$ cat config.mk
export PLATFORM = ihp-sg13g2
export DESIGN_NAME = sequenced_decoder_5_32
export DESIGN_NICKNAME = d
export VERILOG_FILES = /design/src/rtl/sequenced_decoder_5_32.sv
export SDC_FILE = /design/constraint.sdc
export NUM_CORES = 1
export LEC_CHECK = 0
export BUFFER_PORTS_ARGS = -buffer_cell sg13g2_buf_2
export CAP_MARGIN = 20
export CORE_MARGIN = 22
export CORE_UTILIZATION = 30
export CTS_BUF_LIST = sg13g2_buf_2 sg13g2_buf_4 sg13g2_buf_8
export DETAILED_ROUTE_END_ITERATION = 6
export GPL_TIMING_DRIVEN = 1
export PLACE_DENSITY_LB_ADDON = 0.08
export SLEW_MARGIN = 20
export SYNTH_ARGS = -nofsm -noshare
export SYNTH_HDL_FRONTEND = slang
export SYNTH_SLANG_ARGS = --single-unit
$ cat constraint.sdc
create_clock -name Clock_In -period 1.4 [get_ports Clock_In]
set_input_delay 0.21 -clock Clock_In [delete_from_list [all_inputs] [get_ports Clock_In]]
set_output_delay 0.21 -clock Clock_In [all_outputs]
set_load 0.01 [all_outputs]
$ cat src/rtl/sequenced_decoder_5_32.sv
// Registered 5:32 one-hot decoder with valid/ready intake.
// Ports: Clock_In, Reset_In (async high), Enable_In, Valid_In,
//   Encoded_Value_In[4:0] -> Ready_Out, Decoded_Value_Out[31:0],
//   Active_Out, Done_Out.
module sequenced_decoder_5_32 #(
  parameter int HOLD_CYCLES = 4,
  parameter int GAP_CYCLES  = 1,
  parameter int COUNT_WIDTH = 8
) (
  input  logic        Clock_In,
  input  logic        Reset_In,
  input  logic        Enable_In,
  input  logic        Valid_In,
  input  logic [4:0]  Encoded_Value_In,
  output logic        Ready_Out,
  output logic [31:0] Decoded_Value_Out,
  output logic        Active_Out,
  output logic        Done_Out
);

  typedef enum logic [1:0] {
    S_IDLE,
    S_DRIVE,
    S_GAP
  } state_t;

  localparam logic [COUNT_WIDTH-1:0] HOLD_LD =
    COUNT_WIDTH'(HOLD_CYCLES - 1);
  localparam logic [COUNT_WIDTH-1:0] GAP_LD =
    COUNT_WIDTH'(GAP_CYCLES > 0 ? GAP_CYCLES - 1 : 0);
  localparam logic [COUNT_WIDTH-1:0] ONE =
    COUNT_WIDTH'(1);

  state_t                 r_state;
  state_t                 w_state_n;
  logic [COUNT_WIDTH-1:0] r_cnt;
  logic [COUNT_WIDTH-1:0] w_cnt_n;
  logic [31:0]            r_dec;
  logic [31:0]            w_dec_n;
  logic                   r_act;
  logic                   r_done;
  logic                   w_last;
  logic                   w_ready;
  logic                   w_accept;
  logic [31:0]            w_onehot;

  assign w_last   = (r_cnt == '0);
  assign w_accept = Valid_In && w_ready;
  assign w_onehot = 32'd1 << Encoded_Value_In;

  always_comb begin
    w_ready = 1'b0;
    unique case (r_state)
      S_IDLE:  w_ready = Enable_In;
      S_DRIVE: w_ready = Enable_In && w_last &&
                         (GAP_CYCLES == 0);
      S_GAP:   w_ready = Enable_In && w_last;
      default: w_ready = 1'b0;
    endcase
  end

  always_comb begin
    w_state_n = r_state;
    w_cnt_n   = r_cnt;
    unique case (r_state)
      S_IDLE: begin
        if (w_accept) begin
          w_state_n = S_DRIVE;
          w_cnt_n   = HOLD_LD;
        end
      end
      S_DRIVE: begin
        if (!Enable_In) begin
          w_state_n = S_IDLE;
          w_cnt_n   = '0;
        end else if (!w_last) begin
          w_cnt_n = r_cnt - ONE;
        end else if (GAP_CYCLES > 0) begin
          w_state_n = S_GAP;
          w_cnt_n   = GAP_LD;
        end else if (w_accept) begin
          w_state_n = S_DRIVE;
          w_cnt_n   = HOLD_LD;
        end else begin
          w_state_n = S_IDLE;
          w_cnt_n   = '0;
        end
      end
      S_GAP: begin
        if (!Enable_In) begin
          w_state_n = S_IDLE;
          w_cnt_n   = '0;
        end else if (!w_last) begin
          w_cnt_n = r_cnt - ONE;
        end else if (w_accept) begin
          w_state_n = S_DRIVE;
          w_cnt_n   = HOLD_LD;
        end else begin
          w_state_n = S_IDLE;
          w_cnt_n   = '0;
        end
      end
      default: begin
        w_state_n = S_IDLE;
        w_cnt_n   = '0;
      end
    endcase
  end

  // A new accept replaces the line outright, so back-to-back
  // codes never overlap and never produce a zero cycle.
  always_comb begin
    w_dec_n = '0;
    if (w_accept)
      w_dec_n = w_onehot;
    else if (w_state_n == S_DRIVE)
      w_dec_n = r_dec;
  end

  always_ff @(posedge Clock_In or posedge Reset_In) begin
    if (Reset_In) begin
      r_state <= S_IDLE;
      r_cnt   <= '0;
      r_dec   <= '0;
      r_act   <= 1'b0;
      r_done  <= 1'b0;
    end else begin
      r_state <= w_state_n;
      r_cnt   <= w_cnt_n;
      r_dec   <= w_dec_n;
      r_act   <= (w_state_n == S_DRIVE);
      r_done  <= (w_state_n == S_DRIVE) &&
                 (w_cnt_n == '0);
    end
  end

  assign Ready_Out         = w_ready;
  assign Decoded_Value_Out = r_dec;
  assign Active_Out        = r_act;
  // Dropping enable on the final hold cycle aborts it, so the
  // completion pulse is masked in that same cycle.
  assign Done_Out          = r_done && Enable_In;

endmodule
### After elaboration in Yosys (flattened, before gate mapping)

Cells that the tools add are included.

| storage, ports and cells | value |
|---|---|
| memory bits (writable) | 0 |
| flip-flop bits (word level) | 44 |
| bits in latches | 0 |
| memories | 0 |
| output and inout port bits | 35 |
| bits in read-only memories | 0 |
| bits of input ports | 9 |
| logic and storage cells | 35 |

| operators by class | value |
|---|---|
| $mul | 0 |
| reduce and logical (&&, ||, !) cells | 7 |
| bitwise logic cells | 0 |
| equal/unequal tests | 4 |
| $lt $le $gt $ge | 0 |
| div/mod/pow operators | 0 |
| mux-type cells | 17 |
| shift operators | 1 |
| add/sub/neg operators | 1 |

Operators with widths:

| cell | count |
|---|---|
| $mux W32 | 2 |
| $mux W8 | 5 |
| $shl A1 B5 Y32 const A | 1 |
| $pmux W8 S3 | 1 |
| $logic_not A8 Y1 | 2 |
| $mux W2 | 6 |
| $sub A8 B1 Y8 const B | 1 |
| $pmux W2 S3 | 1 |
| $eq A2 B1 Y1 const B | 2 |
| $logic_and A1 B1 Y1 | 4 |
| $eq A2 B2 Y1 const B | 1 |
| $logic_not A2 Y1 | 1 |
| $ne A2 B2 Y1 const B | 1 |
| $pmux W1 S2 | 1 |
| $mux W1 | 1 |

### Logic depth before layout (Yosys ltp)

Gate-level depths: netlist of run 1.

| logic depth | value |
|---|---|
| depth after elaboration | 11 |
| gate-level depth with buffers | 7 |
| gate-level depth less buffers | 4 |

### Worst setup path before layout of run 1

Ideal clock, no wire load.

| path | value |
|---|---|
| path type | register to register |
| start point | register r_cnt[4] |
| end point | register r_dec[29] (netlist: Decoded_Value_Out[29]) |
| library setup time | 0.131 ns |
| data arrival time | 1.007 ns |
| cell stages (with the launch flop) | 7 |
| clock period less this slack | 1.138 ns |
| required time | 1.269 ns |
| path buffers | 2 |
| slack | 0.262 ns |
| cell sequence | dfrbpq_1 > nor4_2 > a21o_1 > buf_8 > nand4_1 > buf_4 > o21ai_1 |

| between the ends | value |
|---|---|
| word-level cells in the longest chain between the ends | 10 |
| elaborated cells between the ends (all ways) | 14 |
| those cells by class | eq/ne (2); mux (9); reduce/logical (3) |

Ends and longest elaborated chain:

| item | line | RTL |
|---|---|---|
| start: declaration | 36 | `logic [COUNT_WIDTH-1:0] r_cnt;` |
| start signal: assignment | 129 | `r_cnt <= w_cnt_n;` |
| $logic_not A8 Y1 (*) | 47 | `assign w_last = (r_cnt == '0);` |
| $logic_and A1 B1 Y1 | 57 | `S_GAP: w_ready = Enable_In && w_last;` |
| $pmux W1 S2 | 53 | `unique case (r_state)` |
| $logic_and A1 B1 Y1 | 48 | `assign w_accept = Valid_In && w_ready;` |
| $mux W1 | 95 | `end else if (w_accept) begin` |
| $mux W2 | 93 | `end else if (!w_last) begin` |
| $mux W2 | 90 | `if (!Enable_In) begin` |
| $pmux W2 S3 | 65 | `unique case (r_state)` |
| $eq A2 B1 Y1 | 116 | `else if (w_state_n == S_DRIVE)` |
| $ne A2 B2 Y1 (no source line) | - |  |
| end signal: assignment | 130 | `r_dec <= w_dec_n;` |
| end: declaration | 38 | `logic [31:0] r_dec;` |

Mark *: on every way between the ends. The rest lies on a longest branch, timed or not.
A chain may end at the register's enable or synchronous reset.

### Worst setup path in the final report of run 1

| path | value |
|---|---|
| start point | register r_cnt[4] |
| end point | output Ready_Out |

| between the ends | value |
|---|---|
| word-level cells in the longest chain between the ends | 3 |

Ends and longest elaborated chain:

| item | line | RTL |
|---|---|---|
| $logic_not A8 Y1 | 47 |  |
| $logic_and A1 B1 Y1 | 57 |  |
| $pmux W1 S2 | 53 |  |
| end: declaration | 15 | `output logic Ready_Out,` |

Every way passes these cells.

==> summary.md, run 1 <==
| Metric | Value |
|---|---|
| H-tree depth | `3` |
| Slew HR | `88.8%` |
| Boundary pin count | `44` |
| IO buf count | `between 40 and 50` |
| Achievable Freq | `0.783 GHz` |
| # nets final | `309` |
| Clock Path Buffers | `2` |
| Max Slew Vio Count | `0` |
| Pins over their fanout limit | `0` |
| Critical Path Max Stage Delay | `240 ps` |
| Worst-path cell chain | `nor4_2 -> a21o_2 -> nand2_2 -> inv_1 -> buf_2` |
| Reg-to-reg startpoint | `r_cnt[4]` |
| Reg area | `0.00211 mm²` |
| Gpl congestion | `0.499` |
| Worst setup EP type | `primary output` |
| Layout fillers | `835` |
| WS Path Type | `flop to primary output` |
| Final core utilization | `36.0%` |
| Gr usage total | `4.91%` |
| Status | `complete, no violations` |
| Min cycle time layout | `between 1000 and 1500 ps` |
| Die area | `0.0248 mm²` |
| Reg clk slew, reported paths | `approximately 50 ps` |
| Pre-antenna DRT Iters | `4` |
| Yosys cell types | `29` |
| Area of the multi-input gates | `0.00154 mm²` |
| CTS tree | `built` |
| Sum of buffers and inverters on the critical path | `2` |
| Clk_skew | `5.18 ps` |
| Largest net degree at the start of global routing | `9` |
| HP Start | `Encoded_Value_In[4]` |
| Routed len/inst | `about 28 µm` |
| Sequential fraction of the synthesis area | `54.5%` |
| Fin cells | `around 300` |
| MaxCap Viol Count | `0` |
| Final instance area | `around 0.0045 mm²` |
| Num tapcells | `0` |
| Layout area overhead | `15.4%` |
| Cell family with most CP delay | `simple AND/OR/NAND/NOR gates` |
| Die Width | `158 µm` |
| Hold_ws | `approximately 240 ps` |
| Final Hold Vio Count | `0` |
| Initial Util | `31.2%` |
| CTS Buf Count | `9` |
| Tcrit/Tclk final | `between 90% and 100%` |
| Post-DP HPWL | `6570 µm` |
| Commonest non-fill, non-tap cell in the layout | `buf_2` |
| Core area | `0.0124 mm²` |
| # DRC | `0` |
| First-pass GRT wire length | `13100 µm` |
| Skew-Pair Late Insertion Delay | `approximately 240 ps` |
| Setup TNS | `0 ps` |
| Most frequent cells in the layout | `buf_2, nand2_1, dfrbpq_1` |
| Rows | `29` |
| P per Cell Area | `~620 mW/mm²` |
| DRT iter0 DRCs | `88` |
| GRT Residual Overflow | `0` |
| Vias | `1856` |
| Via-to-Cell Ratio | `6.13` |
| Critical Path Fanout Max | `7` |
| Startpoint types | `flop` |
| DP Cell Count | `about 290` |
| Synth Flop Type | `dfrbpq_1` |
| Leak Pwr | `509 nW` |
| Yosys reg bits | `43` |
| Max VDD drop | `15.5 mV` |
| Clk sink count | `43` |
| Syn Std Cell Area | `around 0.0039 mm²` |
| Ant diodes | `0` |
| Cells after Synth | `229` |
| Least-Margin Pin Slew | `281 ps` |
| Final setup violation count | `0` |
| Syn_nets | `238` |
| CP startpoint | `r_cnt[4]` |
| CTS root buffer | `buf_4` |
| CP arrival | `approximately 1100 ps` |
| RSZ-0062 raised after global routing | `no` |
| Antenna Nets Post-Route | `0` |
| Initial antenna violation count | `0` |
| Hold Path Class | `input port to flop` |
| Placement Cell Area | `0.00431 mm²` |
| Final Routed Wirelength | `8460 µm` |
| CP max stage cell | `dfrbpq_1` |
| Vias in the first global route | `2015` |
| Die height | `between 150 and 200 µm` |
| Share of cells above drive strength 1 | `between 20% and 30%` |
| Warnings, synthesis | `1` |
| Required @ worst endpoint | `1190 ps` |
| Syn Area/Cell | `16.9 µm²` |
## power breakdown
| group | switching, W | total [W] | internal (W) |
|---|---|---|---|
| registers | 0.0000438 | 0.00178 | 0.00174 |
| clock network | 0.000292 | 0.000540 | 0.000247 |
| logic | 0.000299 | 0.000466 | 0.000167 |
| total | 0.000635 | 0.00278 | 0.00215 |
## metrics by stage
| step | setup slack, ps | total power [W] |
|---|---|---|
| global placement | 198 | 0.00228 |
| CTS | 41.1 | 0.00280 |
| global route | 17.4 | 0.00292 |
| floorplan | 232 | 0.00214 |
| detailed placement | 175 | 0.00227 |
| finish | 122 | 0.00278 |
## worst reg2reg max path: stages (launching register included)
cell,delay (ps)
dfrbpq_1,240
nor4_2,190
buf_1,170
a21oi_2,90
buf_4,110
buf_1,150
nand2_1,70
o21ai_1,50
## layer usage
metal / vias to the layer above / routed length [µm] / global-route usage, %
Metal5: - / 0 / 0
Metal4: 0 / 51 / 0
Metal3: 16 / 4270 / 8.56
Metal2: 863 / 4150 / 11.4
Metal1: 977 / - / -
## logic make-up (layout without fill, tap and decap cells)
family	Yosys count	after routing	share of synthesized area (%)
simple gates	108	108	25.1
compound gates	54	54	13.8
flops	43	43	54.5
buf+inv	22	96	5.82
xor+xnor	1	1	0.375
mux	1	1	0.469
## Yosys cell counts, types with 2 or more instances
| cell | number | area (µm²) |
|---|---|---|
| a21o_1 | 6 | 76.2 |
| a21oi_1 | 4 | 36.3 |
| a221oi_1 | 3 | 43.5 |
| and2_1 | 5 | 45.4 |
| and4_1 | 2 | 29.0 |
| buf_1 | 3 | 21.8 |
| buf_4 | 3 | 43.5 |
| buf_8 | 4 | 94.3 |
| dfrbpq_1 | 43 | 2110 |
| inv_1 | 12 | 65.3 |
| nand2_1 | 44 | 319 |
| nand2b_1 | 8 | 72.6 |
| nand3_1 | 9 | 81.6 |
| nand3b_1 | 2 | 25.4 |
| nand4_1 | 10 | 109 |
| nor2_1 | 6 | 43.5 |
| nor2b_1 | 4 | 36.3 |
| nor3_1 | 5 | 45.4 |
| nor4_1 | 4 | 43.5 |
| nor4_2 | 2 | 43.5 |
| o21ai_1 | 40 | 363 |
| or2_1 | 3 | 27.2 |
## worst paths after layout
kind	endpoint	slack [ps]	cells past startpoint
min in group asynchronous	r_state[0]	330	2
max in group asynchronous	Decoded_Value_Out[3]	720	4
worst min-delay path	Decoded_Value_Out[25]	240	3
worst min register to register	Decoded_Value_Out[31]	290	2
worst max register to register	Decoded_Value_Out[8]	210	7
worst max-delay path	Ready_Out	120	5
## state kept, by name, summed over array words and instances (netlist names)
register and flops:
r_cnt 8, Decoded_Value_Out 32, r_state 2, r_done 1
## what timing repair did
action                                  4_1_cts  5_1_grt
hold endpoints to repair                      0        0
hold buffers                                  0        0
endpoints found under the setup margin        0        1
gates resized for setup                       0        1
setup buffers                                 0        0
## layout make-up
| cell class | instances | area share, % |
|---|---|---|
| timing repair buffer | 70 | 13.4 |
| sequential | 43 | 47.2 |
| clock buffer | 9 | 2.93 |
| inverter | 12 | 1.46 |
| multi-input combinational | 164 | 34.5 |
| clock inverter | 5 | 0.610 |
No activity file was read; power rests on OpenSTA's default activity.
==> run 2: changes to the inputs <==
--- a/config.mk
+++ b/config.mk
@@ -9,7 +9,7 @@
 export CAP_MARGIN = 20
 export CORE_MARGIN = 22
 export CORE_UTILIZATION = 30
-export CTS_BUF_LIST = sg13g2_buf_2 sg13g2_buf_4 sg13g2_buf_8
+export CTS_BUF_LIST = sg13g2_buf_8
 export DETAILED_ROUTE_END_ITERATION = 6
 export GPL_TIMING_DRIVEN = 1
 export PLACE_DENSITY_LB_ADDON = 0.08
==> summary.md, run 2 (synthesized netlist as in run 1, its figures left out) <==
| Metric | Value |
|---|---|
| GRT Residual Overflow | `0 (unchanged)` |
| Worst reg2reg path depth | `4 (-3)` |
| Final core utilization | `36.6% (+0.64 points)` |
| Reg2reg setup slack | `180 ps (-30 ps)` |
| Hold Path End | `Decoded_Value_Out[31]` |
| Ant diodes | `0 (unchanged)` |
| P per Cell Area | `676 mW/mm² (+8.4%)` |
| Metal4 WL | `39 µm (-24%)` |
| Postcts setup bufs | `0 (unchanged)` |
| Die height | `158 µm (unchanged)` |
| Hold Buf Count CTS | `0 (unchanged)` |
| First-pass GRT wire length | `13100 µm (unchanged)` |
| # DRC | `0 (unchanged)` |
| Layout area overhead | `17.5%` |
| Critical Path Fanout Max | `7 (unchanged)` |
| Skew-Pair Late Insertion Delay | `170 ps (-70 ps)` |
| Clk_skew | `1.63 ps (-3.55 ps)` |
| Clk sink count | `43 (unchanged)` |
| WS Path Type | `flop to primary output` |
| Vias in the first global route | `2015 (unchanged)` |
| Final Routed Wirelength | `8470 µm (about the same)` |
| Antenna Nets Post-Route | `0 (unchanged)` |
| Commonest non-fill, non-tap cell in the layout | `buf_2` |
| Required @ worst endpoint | `1190 ps (about the same)` |
| Max Slew Vio Count | `0 (unchanged)` |
| # nets final | `309 (unchanged)` |
| Achievable Freq | `0.795 GHz (+1.6%)` |
| Status | `complete, no violations` |
| Metal2 wire length | `4160 µm (+0.34%)` |
| Most frequent cells in the layout | `buf_2, nand2_1, dfrbpq_1` |
| Reg-to-reg startpoint | `r_cnt[4]` |
| # resized after CTS | `0 (unchanged)` |
| Gpl congestion | `0.499 (unchanged)` |
| Gr usage total | `4.90% (-0.012 points)` |
| Clock Path Buffers | `2 (unchanged)` |
| H-tree depth | `3 (unchanged)` |
| Largest net degree at the start of global routing | `9 (unchanged)` |
| Pre-antenna DRT Iters | `4 (unchanged)` |
| Least-Margin Pin Slew | `274 ps (-6.93 ps)` |
| Die area | `0.0248 mm² (unchanged)` |
| Metal3 routed WL | `4270 µm (about the same)` |
| Worst Hold Depth | `2 (-1)` |
| Vias | `1852 (-0.22%)` |
| Final Hold Vio Count | `0 (unchanged)` |
| Reg clk slew, reported paths | `30 ps (-20 ps)` |
| Hold Path Class | `flop to flop` |
| Worst setup EP type | `primary output` |
| Num tapcells | `0 (unchanged)` |
| RR Endpoint | `Decoded_Value_Out[1]` |
| Slew HR | `89.1% (+0.28 points)` |
| MaxCap Viol Count | `0 (unchanged)` |
| Number of flip-flops under the largest register name | `32 (unchanged)` |
| Rows | `29 (unchanged)` |
| Share of cells above drive strength 1 | `20.1% (-0.33 points)` |
| CTS tree | `built` |
| Tcrit/Tclk final | `89.8% (-1.5 points)` |
| Pins over their fanout limit | `0 (unchanged)` |
| Boundary pin count | `44 (unchanged)` |
| Die Width | `158 µm (unchanged)` |
| Startpoint types | `flop` |
| Routed len/inst | `27.9 µm (about the same)` |
| HP Start | `Decoded_Value_Out[31]` |
| RSZ-0062 raised after global routing | `no` |
| CTS root buffer | `buf_8` |
| Core area | `0.0124 mm² (unchanged)` |
| DRT iter0 DRCs | `85 (-3.4%)` |
| Final setup violation count | `0 (unchanged)` |
| Via-to-Cell Ratio | `6.11 (-0.22%)` |
| CTS Buf Count | `9 (unchanged)` |
| Initial Util | `31.2% (unchanged)` |
| CP arrival | `1050 ps (-20 ps)` |
| Max VDD drop | `11.1 mV (-28%)` |
| IO buf count | `43 (unchanged)` |
| Setup TNS | `0 ps (unchanged)` |
| Initial antenna violation count | `0 (unchanged)` |
| Post-DP HPWL | `6570 µm (unchanged)` |
| Min cycle time layout | `1260 ps (-20.4 ps)` |
| Leak Pwr | `506 nW (-0.47%)` |
[run 2: how the worst max path moves through the flow]
stage / startpoint / end / slack, ps / cells after the start
final: r_cnt[4] / Ready_Out / 140 / 5
after global routing: r_cnt[4] / Ready_Out / 40 / 5
after CTS: r_cnt[4] / Ready_Out / 110 / 5
after detailed placement: r_cnt[4] / Decoded_Value_Out[1] / 180 / 4
after global placement: r_cnt[4] / Decoded_Value_Out[1] / 200 / 4
after floorplan: Reset_In / Decoded_Value_Out[0] / 230 / 1
[run 2: critical path, stage by stage, from the launching register on]
cell and delay (ps):
dfrbpq_1 240, nor4_2 180, a21o_1 230, nand2_2 100, inv_1 40, buf_2 80
[run 2: stage by stage]
| step | hold slack (ps) | area [µm²] | setup slack [ps] | instances | power (W) |
|---|---|---|---|---|---|
| final | 281 | 4550 | 143 | 303 | 0.00307 |
| after global placement | 275 | 4310 | 198 | 289 | 0.00228 |
| after detailed placement | 276 | 4310 | 175 | 289 | 0.00227 |
| after global routing | 298 | 4550 | 40.5 | 303 | 0.00320 |
| after CTS | 285 | 4550 | 109 | 303 | 0.00309 |
| after floorplan | 287 | 3870 | 232 | 229 | 0.00214 |
[run 2: where the power goes]
| group | total (W) | internal [W] | switching [W] |
|---|---|---|---|
| Sequential | 0.00179 | 0.00174 | 0.0000441 |
| Clock | 0.000819 | 0.000483 | 0.000336 |
| Combinational | 0.000466 | 0.000166 | 0.000299 |
| Total | 0.00307 | 0.00239 | 0.000680 |
[run 2: layer usage]
layer   vias to the layer above  GRT usage (%)  part of all wire [%]
Metal5                        -              0                     0
Metal4                        0              0                  0.46
Metal3                       10           8.52                    50
Metal2                      863           11.4                    49
Metal1                      979              -                     -
[run 2: final cells by class]
type                       count  area (µm²)
fill                         830        7870
clock inverter                 5        27.2
sequential                    43        2110
inverter                      12        65.3
clock buffer                   9         212
multi-input combinational    164        1540
timing repair buffer          70         597
